<file path="config.mk">
export PLATFORM = asap7
export DESIGN_NAME = inst_fetch
export DESIGN_NICKNAME = d
export VERILOG_FILES = /design/src/rtl/inst_fetch.sv
export SDC_FILE = /design/constraint.sdc
export NUM_CORES = 1
export LEC_CHECK = 0
export BUFFER_PORTS_ARGS = -buffer_cell BUFx2_ASAP7_75t_R
export CAP_MARGIN = 10
export CORE_MARGIN = 1
export CORE_UTILIZATION = 50
export CORNER = BC
export CTS_BUF_LIST = BUFx8_ASAP7_75t_R
export CTS_CLUSTER_DIAMETER = 40
export DETAILED_ROUTE_END_ITERATION = 16
export PLACE_DENSITY = 0.75
export REMOVE_ABC_BUFFERS = 1
export SYNTH_ARGS = -nofsm -noshare
export SYNTH_HDL_FRONTEND = slang
export SYNTH_SLANG_ARGS = --single-unit
</file>
<file path="constraint.sdc">
# times in ps, capacitances in fF
create_clock -name iClk -period 390 [get_ports iClk]
set_clock_uncertainty 10 [all_clocks]
set_input_delay 58.5 -clock iClk [delete_from_list [all_inputs] [get_ports iClk]]
set_output_delay 58.5 -clock iClk [all_outputs]
set_load 2 [all_outputs]
</file>
<file path="src/rtl/inst_fetch.sv">
// Instruction fetch front-end: holds the PC, issues credit-limited word reads, buffers
// in-order responses for the decoder and drops stale responses after a redirect.

module inst_fetch_chk #(
  parameter int CW = 2
) (
  input logic          iClk,
  input logic          iRst,
  input logic          iMemRvalid,
  input logic [CW-1:0] outstanding
);
  a_no_orphan_resp: assert property (@(posedge iClk) disable iff (!iRst)
    iMemRvalid |-> (outstanding != CW'(0)));
endmodule

module inst_fetch #(
  parameter int                   cXLEN    = 32,
  parameter int                   cPCBitW  = 32,
  parameter logic [cXLEN-1:0]     cResetPc = {cXLEN{1'b0}},
  parameter int                   cDepth   = 2
) (
  input  logic               iClk,
  input  logic               iRst,
  output logic               oMemReq,
  output logic [cXLEN-1:0]   oMemAddr,
  input  logic               iMemGnt,
  input  logic               iMemRvalid,
  input  logic [cPCBitW-1:0] iMemRdata,
  output logic               oValid,
  input  logic               iReady,
  output logic [cPCBitW-1:0] oInst,
  output logic [cXLEN-1:0]   oCurPc,
  input  logic               iRedirect,
  input  logic [cXLEN-1:0]   iRedirectPc
);

  localparam int CW = $clog2(cDepth + 1);
  localparam int PW = (cDepth > 1) ? $clog2(cDepth) : 1;
  localparam logic [CW-1:0]    DEPTH_C = CW'(cDepth);
  localparam logic [cXLEN-1:0] PC_STEP = cXLEN'(4);
  localparam logic [1:0] sBoot  = 2'd0;
  localparam logic [1:0] sRun   = 2'd1;
  localparam logic [1:0] sFlush = 2'd2;

  logic [1:0]         state_r, state_s;
  logic [cXLEN-1:0]   pc_r, pc_s, resp_pc_r, resp_pc_s, rpc_s;
  logic [CW-1:0]      outst_r, outst_s, count_r, count_s, drop_r, drop_s;
  logic [PW-1:0]      head_r, head_s, tail_r, tail_s;
  logic               issue_s, resp_s, pop_s, push_s, redirect_s, fwd_s;
  logic [cPCBitW-1:0] mem_inst_r [cDepth];
  logic [cXLEN-1:0]   mem_pc_r   [cDepth];
  logic [cPCBitW-1:0] head_inst_s;
  logic [cXLEN-1:0]   head_pc_s;

  function automatic logic [PW-1:0] ptr_inc(input logic [PW-1:0] p);
    ptr_inc = (p == PW'(cDepth - 1)) ? {PW{1'b0}} : p + 1'b1;
  endfunction

  assign rpc_s      = iRedirectPc & ~{{(cXLEN-2){1'b0}}, 2'b11};
  assign issue_s    = oMemReq & iMemGnt;
  assign resp_s     = iMemRvalid & (outst_r != CW'(0));
  assign pop_s      = oValid & iReady;
  assign redirect_s = iRedirect & (state_r != sBoot);
  assign push_s     = resp_s & (state_r == sRun) & ~redirect_s;
  assign outst_s    = outst_r + CW'(issue_s) - CW'(resp_s);
  // The entry pushed this cycle becomes the head when nothing older survives the pop.
  assign fwd_s       = push_s & (tail_r == head_s);
  assign head_inst_s = fwd_s ? iMemRdata : mem_inst_r[head_s];
  assign head_pc_s   = fwd_s ? resp_pc_r : mem_pc_r[head_s];

  // Next-state computation for the fetch FSM, PC, counters and buffer pointers.
  always_comb begin
    state_s   = state_r;
    pc_s      = pc_r;
    resp_pc_s = resp_pc_r;
    drop_s    = drop_r;
    head_s    = head_r;
    tail_s    = tail_r;
    count_s   = count_r;
    if (redirect_s) begin
      state_s   = (outst_s != CW'(0)) ? sFlush : sRun;
      pc_s      = rpc_s;
      resp_pc_s = rpc_s;
      drop_s    = outst_s;
      count_s   = CW'(0);
      head_s    = {PW{1'b0}};
      tail_s    = {PW{1'b0}};
    end else begin
      head_s  = pop_s ? ptr_inc(head_r) : head_r;
      tail_s  = push_s ? ptr_inc(tail_r) : tail_r;
      count_s = count_r - CW'(pop_s) + CW'(push_s);
      case (state_r)
        sBoot: begin
          state_s   = sRun;
          pc_s      = iRedirect ? rpc_s : pc_r;
          resp_pc_s = iRedirect ? rpc_s : resp_pc_r;
        end
        sRun: begin
          pc_s      = issue_s ? pc_r + PC_STEP : pc_r;
          resp_pc_s = push_s ? resp_pc_r + PC_STEP : resp_pc_r;
        end
        sFlush: begin
          drop_s  = resp_s ? drop_r - CW'(1) : drop_r;
          state_s = (drop_s == CW'(0)) ? sRun : sFlush;
        end
        default: begin
          state_s = sBoot;
        end
      endcase
    end
  end

  // State, counters and registered outputs.
  always_ff @(posedge iClk or negedge iRst) begin
    if (!iRst) begin
      state_r   <= sBoot;
      pc_r      <= cResetPc;
      resp_pc_r <= cResetPc;
      outst_r   <= CW'(0);
      count_r   <= CW'(0);
      drop_r    <= CW'(0);
      head_r    <= {PW{1'b0}};
      tail_r    <= {PW{1'b0}};
      oMemReq   <= 1'b0;
      oMemAddr  <= {cXLEN{1'b0}};
      oValid    <= 1'b0;
      oInst     <= {cPCBitW{1'b0}};
      oCurPc    <= {cXLEN{1'b0}};
    end else begin
      state_r   <= state_s;
      pc_r      <= pc_s;
      resp_pc_r <= resp_pc_s;
      outst_r   <= outst_s;
      count_r   <= count_s;
      drop_r    <= drop_s;
      head_r    <= head_s;
      tail_r    <= tail_s;
      oMemReq   <= (state_s == sRun) &&
                   (({1'b0, outst_s} + {1'b0, count_s}) < {1'b0, DEPTH_C});
      oMemAddr  <= pc_s;
      oValid    <= (count_s != CW'(0)) && (state_s != sBoot);
      if (count_s != CW'(0)) begin
        oInst  <= head_inst_s;
        oCurPc <= head_pc_s;
      end else begin
        oInst  <= oInst;
        oCurPc <= oCurPc;
      end
    end
  end

  // Fetch buffer storage; contents are only meaningful under count_r.
  always_ff @(posedge iClk) begin
    if (push_s) begin
      mem_inst_r[tail_r] <= iMemRdata;
      mem_pc_r[tail_r]   <= resp_pc_r;
    end else begin
      mem_inst_r[tail_r] <= mem_inst_r[tail_r];
      mem_pc_r[tail_r]   <= mem_pc_r[tail_r];
    end
  end

  inst_fetch_chk #(.CW(CW)) u_chk (
    .iClk        (iClk),
    .iRst        (iRst),
    .iMemRvalid  (iMemRvalid),
    .outstanding (outst_r)
  );

endmodule

</file>
==> results of run 1 <==
==> layer usage <==
layer | part of all wire | GRT usage | vias up
M6 | 0 | 0 | 0
M4 | 0.12 | 0.02548 | 101
M2 | 0.36 | 0.2582 | 8258
M3 | 0.49 | 0.2258 | 1009
M1 | - | - | 5597
M7 | 0 | 0 | -
M5 | 0.020 | 0.01729 | 0
==> layout by cell type (no fill, tap or decap), types with 2 or more instances in the layout <==
cell type	count
OR5x1	7
TIEHIx1	134
OA33x2	2
AND2x2	46
INVx3	4
BUFx6f	13
OAI22x1	10
AOI21x1	38
DFFASRHQNx1	134
OA21x2	68
AOI22x1	29
AND3x1	67
OA31x2	62
AOI211x1	2
INVx2	5
AO21x1	190
XNOR2x2	3
NOR2x1	74
OR3x1	55
AO32x1	2
INVx1	189
AND4x1	6
AO221x1	3
BUFx3	32
OA211x2	69
NAND2x1	105
DFFHQNx1	124
TIELOx1	4
OA22x2	7
BUFx2	206
BUFx8	35
OR4x1	22
OR2x2	31
AO22x1	3
OAI21x1	27
NAND2x2	3
==> cell type report <==
class	instances	area (µm²)
well taps	148	4.316
clock inverters	21	1.064
tie cells	138	6.036
multi-input cells	941	100.5
inverters	177	7.786
repair buffers	251	19.71
fillers	2037	172.1
flip-flops and latches	258	86.96
clock buffers	35	6.124
==> metrics by stage <==
| stage | cell area (µm²) | hold WS (ps) | utilization |
|---|---|---|---|
| floorplan | 201.1 | 26.60 | - |
| global placement | 221.9 | 27.28 | 0.5485 |
| finish | 232.4 | 3.666 | 0.5745 |
| detailed placement | 221.9 | 27.66 | 0.5485 |
| global route | 232.4 | 0.7227 | 0.5745 |
| CTS | 232.4 | 0.4088 | 0.5743 |
==> cells by family (layout without fill, tap and decap cells) <==
logic type / count (synthesis) / after routing / synth area share
AO/OA/AOI/OAI: 514 / 514 / 0.2990
buffers and inverters: 314 / 484 / 0.08897
other: 2 / 138 / 0.0004254
AND/OR/NAND/NOR: 422 / 422 / 0.1849
XOR/XNOR: 5 / 5 / 0.003970
flip-flops: 258 / 258 / 0.4228
==> state kept, by name (all words and copies together) (netlist names), 2 cells and up <==
register and cells:
drop_r 2, count_r 2, state_r 2, resp_pc_r 30, oCurPc 30, outst_r 2, mem_inst_r 64, pc_r 30
oInst 32, mem_pc_r 60
==> worst paths after layout <==
path,slack (ps),cells after the start,end,from
max,57,7,oInst[2],state_r[0]
min in group asynchronous,5,1,oInst[9],iRst
min,4,3,resp_pc_r[30],iRedirectPc[30]
max in group asynchronous,252,2,pc_r[24],iRst
min reg2reg,28,1,mem_pc_r[0][28],mem_pc_r[0][28]
max reg2reg,57,7,oInst[2],state_r[0]
==> power by group through the flow <==
stage          logic, mW  registers [mW]  clock network, mW
6_report            2.67            2.11              0.788
2_1_floorplan       2.27            2.10                  0
3_3_place_gp        2.62            2.13                  0
4_1_cts             2.67            2.11              0.794
5_1_grt             2.79            2.14              0.828
3_5_place_dp        2.65            2.14                  0
==> worst reg2reg max path: stages, from the launching register on <==
cell and delay [ps]:
DFFASRHQNx1 64, INVx3 20, AND5x2 48, XNOR2x1 27, AOI211x1 28, NAND2x2 49, BUFx6f 42, OA31x2 31
==> metrics.md, run 1 <==
| Metric | Value |
|---|---|
| Clock Power Share | `0.142` |
| Worst-Margin Slew | `261.9 ps` |
| Warnings from Yosys | `1` |
| Synth top area cells | `DFFASRHQNx1 25%, DFFHQNx1 18%, AO21x1 8.1%` |
| # resized after CTS | `0` |
| Hold Crit Class | `primary input to flip-flop` |
| # hold bufs at CTS | `45` |
| Setup Fix Bufs, Post-CTS | `0` |
| Post-route ant nets | `0` |
| N_diodes | `0` |
| Clock Path Buffers | `3` |
| Setup Viol. Count Final | `0` |
| Slowest-stage cell, CP | `DFFASRHQNx1` |
| GRT overflow | `0` |
| Crit-path leading delay family | `simple AND/OR/NAND/NOR gates` |
| Largest net degree at the start of global routing | `72` |
| Via count | `approximately 15000` |
| Switching Fraction | `0.3713` |
| Avg Cell Area, Syn | `0.1358 µm²` |
| Status | `finished clean` |
| IO Port Bufs | `161` |
| Power per cell area | `23940 nW/µm²` |
| CTS sink count | `258` |
| H-tree level count | `1` |
| CTS Buf Count | `30` |
| Most common cell in the netlist | `AO21x1` |
| Flop pwr share | `0.379` |
| Clock latency on the worst-skew pair | `66 ps` |
| Worst-path clk slew | `13 ps` |
| Netlist cell types | `between 40 and 50` |
| Critical Path End Type | `flip-flop` |
| Post-place setup slack | `52.46 ps` |
| Die Width | `roughly 22 µm` |
| WL final | `4.547 mm` |
| Boundary pin count | `~170` |
| Initial core utilization | `0.5083` |
| Switching Power | `2.066 mW` |
| Post-Syn Instances | `approximately 1500` |
| Setup slack after layout | `57.06 ps` |
| Die Span Y | `22.28 µm` |
| Ys flop type | `DFFASRHQNx1` |
| Crit-path max cell delay | `64 ps` |
| RSZ-0062 raised after global routing | `false` |
| Post-synth top cells | `191 x AO21x1, 175 x INVx1, 134 x DFFASRHQNx1, 129 x BUFx2, 124 x DFFHQNx1` |
| Routability Congestion | `0.5535` |
| Max Slew Vio Count | `0` |
| WS Path Type | `flip-flop to flip-flop` |
| Core area | `404.6 µm²` |
| First-pass GRT wire length | `7.162 mm` |
| Vias in the first global route | `roughly 14000` |
| Asr flop ratio synth | `0.5194` |
| Final Hold Fails | `0` |
| Wire per inst | `2.309 µm` |
| Setup TNS | `0 ps` |
| Wl on M2 | `1.646 mm` |
| Die area | `496.4 µm²` |
| Cell Int Power | `3.498 mW` |
| FMAX | `3.004 GHz` |
| Drt via density | `7.600` |
| CTS Root Cell | `BUFx8` |
| Max FO, Critical Path | `19` |
| Max VDD drop | `0.007633 V` |
| Nets | `1867` |
| Area grow syn2layout | `13.02%` |
| Area of the mapped netlist | `between 200 and 250 µm²` |
| Inst Count DP | `between 1500 and 2000` |
| Fin cells | `1969` |
| Max-capacitance violation count | `0` |
| Number of synthesized register bits | `258` |
| Initial DRT Pass Iterations | `7` |
| Period Utilization, post-route | `0.8537` |
| DR iter-0 viols | `372` |
| All-layer global routing usage | `0.1085` |
| Leading area contributor after synthesis | `DFFASRHQNx1` |
| Worst Path Required | `roughly 430 ps` |
| Length of routed M4 wiring | `557 µm` |
| Buf/Inv on CP | `2` |
| Leak pwr | `121.8 nW` |
| Row count | `between 70 and 80` |
| CTS tree | `done` |
| CP arrival | `373 ps` |
| Max transition margin | `0.1816` |
| Share of layout cells above drive strength 1 | `0.3251` |
| Comb power frac | `0.479` |
| Setup crit start kind | `flip-flop` |
| M3 routed WL | `2.250 mm` |
| Total power | `5.565 mW` |
| Yosys top cell area share | `0.2470` |
| Sequential area share after synthesis | `0.4228` |
| CP cell instances | `INVx3 -> AND5x2 -> XNOR2x1 -> AOI211x1 -> NAND2x2 -> BUFx6f -> OA31x2` |
| # DRC | `0` |
| Dpl hpwl | `3.089 mm` |
| Final min period | `332.9 ps` |
Power figures use the tool's default switching activity.
==> inputs of run 2 (changes only) <==
==> constraint.sdc (replaced) <==
# times in ps, capacitances in fF
create_clock -name iClk -period 390 [get_ports iClk]
set_clock_uncertainty 10 [all_clocks]
set_input_delay 0 -clock iClk [delete_from_list [all_inputs] [get_ports iClk]]
set_output_delay 0 -clock iClk [all_outputs]
set_load 2 [all_outputs]
==> run 2 against run 1 <==
Net effect:
- first-iteration DRC count up 33%
- critical path depth up 1
- count of clock-buffer cells in the layout down 1
- global-route usage up 0.93 points
- setup slack worse by 10 ps
- combinational power up 8.6%
- critical path type unchanged
- critical endpoint is now mem_inst_r[0][15]
- largest power group unchanged
- highest routed layer unchanged
==> metrics.md, run 2 (synthesized netlist as in run 1, its figures left out) <==
| Metric | Value |
|---|---|
| Status | `finished clean` |
| Clock latency on the worst-skew pair | `66 ps (about the same)` |
| Die Width | `22.28 µm (unchanged)` |
| Post-place setup slack | `56.33 ps (+3.874 ps)` |
| Nets | `2229 (+19%)` |
| Cell Int Power | `3.656 mW (+4.5%)` |
| Inst Count DP | `1859 (-0.43%)` |
| Max FO, Critical Path | `64 (+45)` |
| Worst Hold End | `outst_r[0]` |
| Leak pwr | `137.0 nW (+13%)` |
| CTS Buf Count | `31 (+3.3%)` |
| Max VDD drop | `0.006580 V (-14%)` |
| First-pass GRT wire length | `7.844 mm (+9.5%)` |
| Period Utilization, post-route | `0.8794 (+0.02570)` |
| WL final | `4.959 mm (+9.1%)` |
| Worst r2r path cells | `8 (+1)` |
| Initial core utilization | `0.5083 (unchanged)` |
| Comb power frac | `0.499 (+0.020)` |
| Post-route ant nets | `0 (unchanged)` |
| Setup crit start kind | `flip-flop` |
| Hold Path Depth | `8 (+5)` |
| Setup Fix Bufs, Post-CTS | `0 (unchanged)` |
| Reg2reg start | `state_r[0]` |
| Hold WS | `2.003 ps (-1.663 ps)` |
| Top flop regs | `mem_inst_r (64), mem_pc_r (60), oInst (32)` |
| Clock Path Buffers | `3 (unchanged)` |
| Largest net degree at the start of global routing | `96 (+33%)` |
| Power per cell area | `22420 nW/µm² (-6.3%)` |
| Worst-path clk slew | `12 ps (about the same)` |
| Die area | `496.4 µm² (unchanged)` |
| CTS sink count | `258 (unchanged)` |
| Core area | `404.6 µm² (unchanged)` |
| Routability Congestion | `0.5729 (+3.5%)` |
| Share of layout cells above drive strength 1 | `0.4388 (+0.1137)` |
| Final min period | `343.0 ps (+10.02 ps)` |
| Switching Fraction | `0.3696 (-0.001782)` |
| Hold Crit Class | `primary input to flip-flop` |
| H-tree level count | `1 (unchanged)` |
| Vias in the first global route | `15594 (+14%)` |
| Wl on M2 | `1.673 mm (+1.6%)` |
| Initial DRT Pass Iterations | `4 (-3)` |
| All-layer global routing usage | `0.1177 (+0.009283)` |
| Switching Power | `2.143 mW (+3.7%)` |
| Placement-stage cell area | `221.1 µm² (-0.37%)` |
| Clock Power Share | `0.135 (-0.007)` |
| CTS Root Cell | `BUFx8` |
| Setup slack after layout | `47.04 ps (-10.02 ps)` |
| Max reg flops | `64 (unchanged)` |
| Area grow syn2layout | `25.77%` |
| Max transition margin | `0.4935 (+0.3119)` |
| Commonest non-fill, non-tap cell in the layout | `BUFx2` |
| FMAX | `2.916 GHz (-2.9%)` |
| Row count | `74 (unchanged)` |
| Flop pwr share | `0.365 (-0.014)` |
| Drt via density | `7.195 (-5.3%)` |
| DR iter-0 viols | `496 (+33%)` |
| Dpl hpwl | `2.988 mm (-3.3%)` |
| Fin cells | `2331 (+18%)` |
| N_diodes | `0 (unchanged)` |
| Post-route cell area | `258.7 µm² (+11%)` |
| CTS tree | `done` |
| Via count | `16772 (+12%)` |
| Worst-Margin Slew | `162.1 ps (-99.80 ps)` |
| M3 routed WL | `2.539 mm (+13%)` |
| Setup TNS | `0 ps (unchanged)` |
| Max Slew Vio Count | `0 (unchanged)` |
| Die Span Y | `22.28 µm (unchanged)` |
| IO Port Bufs | `161 (unchanged)` |
| Critical Path End Type | `flip-flop` |
| Setup Viol. Count Final | `0 (unchanged)` |
| Hold Startpoint | `iMemGnt` |
| WS Path Type | `flip-flop to flip-flop` |
| RSZ-0062 raised after global routing | `false` |
| Wire per inst | `2.127 µm (-7.9%)` |
| # DRC | `0 (unchanged)` |
| R2R Setup Slk | `47 ps (-10 ps)` |
| Worst Path Required | `439 ps (+9 ps)` |
| Final Hold Fails | `0 (unchanged)` |
| Reg with most FFs | `mem_inst_r` |
| Reg2reg end | `mem_inst_r[0][15]` |
| Max-capacitance violation count | `0 (unchanged)` |
| Boundary pin count | `168 (unchanged)` |
| Length of routed M4 wiring | `637 µm (+14%)` |
| Most frequent cells in the layout | `574 x BUFx2, 190 x AO21x1, 185 x INVx1` |
| CP arrival | `392 ps (+19 ps)` |
| GRT overflow | `0 (unchanged)` |
[run 2: timing repair]
| item | CTS | global route |
|---|---|---|
| hold buffers | 385 | 30 |
| endpoints found under the hold margin | 241 | 24 |
| endpoints found under the setup margin | 0 | 0 |
[run 2: per-layer routing]
layer	global-route usage	up-vias	part of all wire
M3	0.2534	1234	0.51
M4	0.02982	126	0.13
M7	0	-	0
M5	0.01705	0	0.022
M2	0.2696	9091	0.34
M1	-	6321	-
M6	0	0	0
[run 2: how the worst max path moves through the flow]
stage | start | end | slack (ps) | cells past startpoint
3_3_place_gp | state_r[0] | oInst[4] | 58 | 7
4_1_cts | state_r[0] | oInst[10] | 52 | 7
2_1_floorplan | state_r[0] | oCurPc[10] | -263 | 6
3_5_place_dp | state_r[0] | oInst[4] | 56 | 7
6_report | state_r[0] | mem_inst_r[0][15] | 47 | 8
5_1_grt | state_r[0] | oInst[26] | 34 | 7
[run 2: power groups by stage]
| stage | registers (mW) | logic (mW) | clock network, mW |
|---|---|---|---|
| 2_1_floorplan | 2.10 | 2.27 | 0 |
| 4_1_cts | 2.11 | 2.86 | 0.791 |
| 5_1_grt | 2.14 | 3.02 | 0.824 |
| 3_3_place_gp | 2.13 | 2.61 | 0 |
| 6_report | 2.12 | 2.90 | 0.785 |
| 3_5_place_dp | 2.14 | 2.63 | 0 |
[run 2: stage by stage]
step | total power [mW] | util
2_1_floorplan | 4.373 | -
3_3_place_gp | 4.741 | 0.5465
3_5_place_dp | 4.773 | 0.5465
4_1_cts | 5.760 | 0.6339
5_1_grt | 5.986 | 0.6393
6_report | 5.799 | 0.6393
[run 2: cell type report]
cell class	count	area [µm²]
inverters	177	7.786
repair buffers	612	45.90
multi-input cells	941	100.5
clock inverters	23	1.268
fillers	1873	145.9
clock buffers	34	5.949
well taps	148	4.316
tie cells	138	6.036
flip-flops and latches	258	86.96
[run 2: critical path, cell delays in order, from the launching register on]
cell         delay (ps)
DFFASRHQNx1          64
INVx3                18
AND5x2               51
BUFx3                40
AND2x2               24
BUFx6f               26
NOR2x1               18
AO21x1               19
BUFx2                14
==> inputs of run 3 (changes only) <==
REMOVE_ABC_BUFFERS = not set   (was 1)
==> run 3 against run 2 <==
Net effect:
- clock power hardly changed
- global-route usage increased by 0.17 points
- die area did not move
- critical path depth is 1 lower
- sequential share of layout area rose by 0.089 points
- routed wire length up 3.2%
- non-clock buffer count fell by 7
- cell count shrank 0.34%
- maximum frequency rose by 4.1%
- combinational power about the same
- sequential power barely moved
- total power about the same
- critical path type unchanged
==> metrics.md, run 3 (synthesized netlist as in run 1, its figures left out) <==
| Metric | Value |
|---|---|
| Status | `finished clean` |
| Top flop regs | `mem_inst_r (64), mem_pc_r (60), oInst (32)` |
| Core area | `404.6 µm² (unchanged)` |
| Power per cell area | `22460 nW/µm² (+0.17%)` |
| Switching Power | `2.154 mW (+0.50%)` |
| Initial core utilization | `0.5083 (unchanged)` |
| Switching Fraction | `0.3718 (+0.002203)` |
| Share of layout cells above drive strength 1 | `0.4345 (-0.004363)` |
| CP cell instances | `NAND2x1 -> AND2x2 -> OR4x1 -> AO21x2 -> BUFx6f -> OA211x2 -> OA31x2` |
| Routability Congestion | `0.5557 (-3.0%)` |
| Most frequent cells in the layout | `571 x BUFx2, 190 x INVx1, 190 x AO21x1` |
| Area grow syn2layout | `25.44%` |
| Max Slew Vio Count | `0 (unchanged)` |
| Leak pwr | `136.6 nW (-0.32%)` |
| Reg with most FFs | `mem_inst_r` |
| Period Utilization, post-route | `0.8451 (-0.03432)` |
| Post-route ant nets | `0 (unchanged)` |
| Worst-path clk slew | `12 ps (about the same)` |
| Setup TNS | `0 ps (unchanged)` |
| Boundary pin count | `168 (unchanged)` |
| GRT overflow | `0 (unchanged)` |
| # hold bufs at CTS | `383 (-0.52%)` |
| Max VDD drop | `0.009959 V (+51%)` |
| Worst Path Required | `438 ps (about the same)` |
| First-pass GRT wire length | `7.892 mm (+0.61%)` |
| DR iter-0 viols | `432 (-13%)` |
| RSZ-0062 raised after global routing | `false` |
| CTS Root Cell | `BUFx8` |
| Row count | `74 (unchanged)` |
| Dpl hpwl | `2.958 mm (-0.99%)` |
| Max reg flops | `64 (unchanged)` |
| Largest net degree at the start of global routing | `68 (-29%)` |
| Hold Crit Class | `primary input to async pin` |
| N_diodes | `0 (unchanged)` |
| Setup Viol. Count Final | `0 (unchanged)` |
| Final min period | `329.6 ps (-13.38 ps)` |
| # DRC | `0 (unchanged)` |
| Worst-Margin Slew | `220.8 ps (+58.72 ps)` |
| Critical Path End Type | `flip-flop` |
| Vias in the first global route | `15518 (-0.49%)` |
| Setup slack after layout | `60.42 ps (+13.38 ps)` |
| FMAX | `3.034 GHz (+4.1%)` |
| Flop pwr share | `0.365 (about the same)` |
| Crit-path max cell delay | `62 ps (about the same)` |
| Die area | `496.4 µm² (unchanged)` |
| Comb power frac | `0.500 (about the same)` |
| Cell Int Power | `3.640 mW (-0.45%)` |
| WS Path Type | `flip-flop to flip-flop` |
| Die Span Y | `22.28 µm (unchanged)` |
| Max-capacitance violation count | `0 (unchanged)` |
| Final Hold Fails | `0 (unchanged)` |
| Wire per inst | `2.204 µm (+3.6%)` |
| Drt via density | `7.228 (+0.45%)` |
| Clock Path Buffers | `3 (unchanged)` |
| H-tree level count | `1 (unchanged)` |
| Commonest non-fill, non-tap cell in the layout | `BUFx2` |
| Buf/Inv on CP | `1 (-3)` |
| CTS Buf Count | `30 (-3.2%)` |
| Clock Power Share | `0.135 (about the same)` |
| Die Width | `22.28 µm (unchanged)` |
| # resized after CTS | `0` |
| Max transition margin | `0.3100 (-0.1835)` |
| Clock latency on the worst-skew pair | `66 ps (about the same)` |
| Post-place setup slack | `70.58 ps (+14.25 ps)` |
| IO Port Bufs | `161 (unchanged)` |
| Slowest-stage cell, CP | `DFFASRHQNx1` |
| Nets | `2221 (-0.36%)` |
| CTS tree | `done` |
| Initial DRT Pass Iterations | `4 (unchanged)` |
| CP arrival | `378 ps (-14 ps)` |
| WL final | `5.119 mm (+3.2%)` |
| Fillers | `1819 (-2.9%)` |
| All-layer global routing usage | `0.1194 (+0.001665)` |
| Max FO, Critical Path | `33 (-48%)` |
| Setup Fix Bufs, Post-CTS | `0 (unchanged)` |
| Setup crit start kind | `flip-flop` |
| CTS sink count | `258 (unchanged)` |
| Crit-path leading delay family | `compound AO/OA/AOI/OAI gates` |
| Via count | `16790 (+0.11%)` |
[run 3: changes by cell type in the layout (fill, tap and decap cells not counted)]
| cell | delta |
|---|---|
| BUFx2 | -3 |
| BUFx3 | -5 |
| BUFx6f | +2 |
| BUFx8 | -1 |
| INVx1 | +5 |
| INVx2 | -5 |
| INVx3 | -1 |
[run 3: power groups by stage]
stage	Combinational, mW	Clock (mW)	Sequential (mW)
2_1_floorplan	2.41	0	2.00
3_3_place_gp	2.60	0	2.13
3_5_place_dp	2.63	0	2.14
4_1_cts	2.85	0.783	2.11
5_1_grt	3.01	0.817	2.14
6_report	2.89	0.782	2.12
[run 3: final timing paths]
path	end	slack, ps	startpoint	depth (start not counted)
worst max-delay path	oCurPc[12]	60	state_r[0]	7
worst min-delay path	oCurPc[11]	0.8	iRst	6
worst max register to register	oCurPc[12]	60	state_r[0]	7
worst min register to register	mem_pc_r[0][14]	28	mem_pc_r[0][14]	1
max in group asynchronous	outst_r[1]	306	iRst	6
min in group iClk	tail_r	2	iMemRvalid	6
[run 3: cell type report]
type                       instances  area [µm²]  area share
clock buffer                      34       5.949     0.02306
clock inverter                    22       1.123    0.004352
inverter                         177       7.786     0.03018
multi-input combinational        941       100.5      0.3894
sequential                       258       86.96      0.3371
tap                              148       4.316     0.01673
tie                              138       6.036     0.02340
timing repair buffer             605       45.36      0.1758
[run 3: through the flow]
| step | instance area (µm²) | utilization | hold WS [ps] | total power [mW] | cells |
|---|---|---|---|---|---|
| 2_1_floorplan | 211.6 | - | -26.90 | 4.409 | 1651 |
| 3_3_place_gp | 220.9 | 0.5461 | 8.065 | 4.726 | 1856 |
| 3_5_place_dp | 220.9 | 0.5461 | 7.464 | 4.765 | 1856 |
| 4_1_cts | 255.9 | 0.6326 | -37.84 | 5.739 | 2295 |
| 5_1_grt | 258.0 | 0.6376 | 0.2108 | 5.969 | 2323 |
| 6_report | 258.0 | 0.6376 | 0.8445 | 5.794 | 2323 |
[run 3: metal layers]
layer  track usage  wire length, µm  share of wire
M6               0                0              0
M2          0.2643             1724           0.34
M7               0                0              0
M5         0.02251              141          0.028
M4         0.02905              593           0.12
M3          0.2616             2659           0.52
[run 3: tightest hold or removal path, delay by kind of cell]
kind / cells / cell delay (ps)
buf+inv: 6 / 106
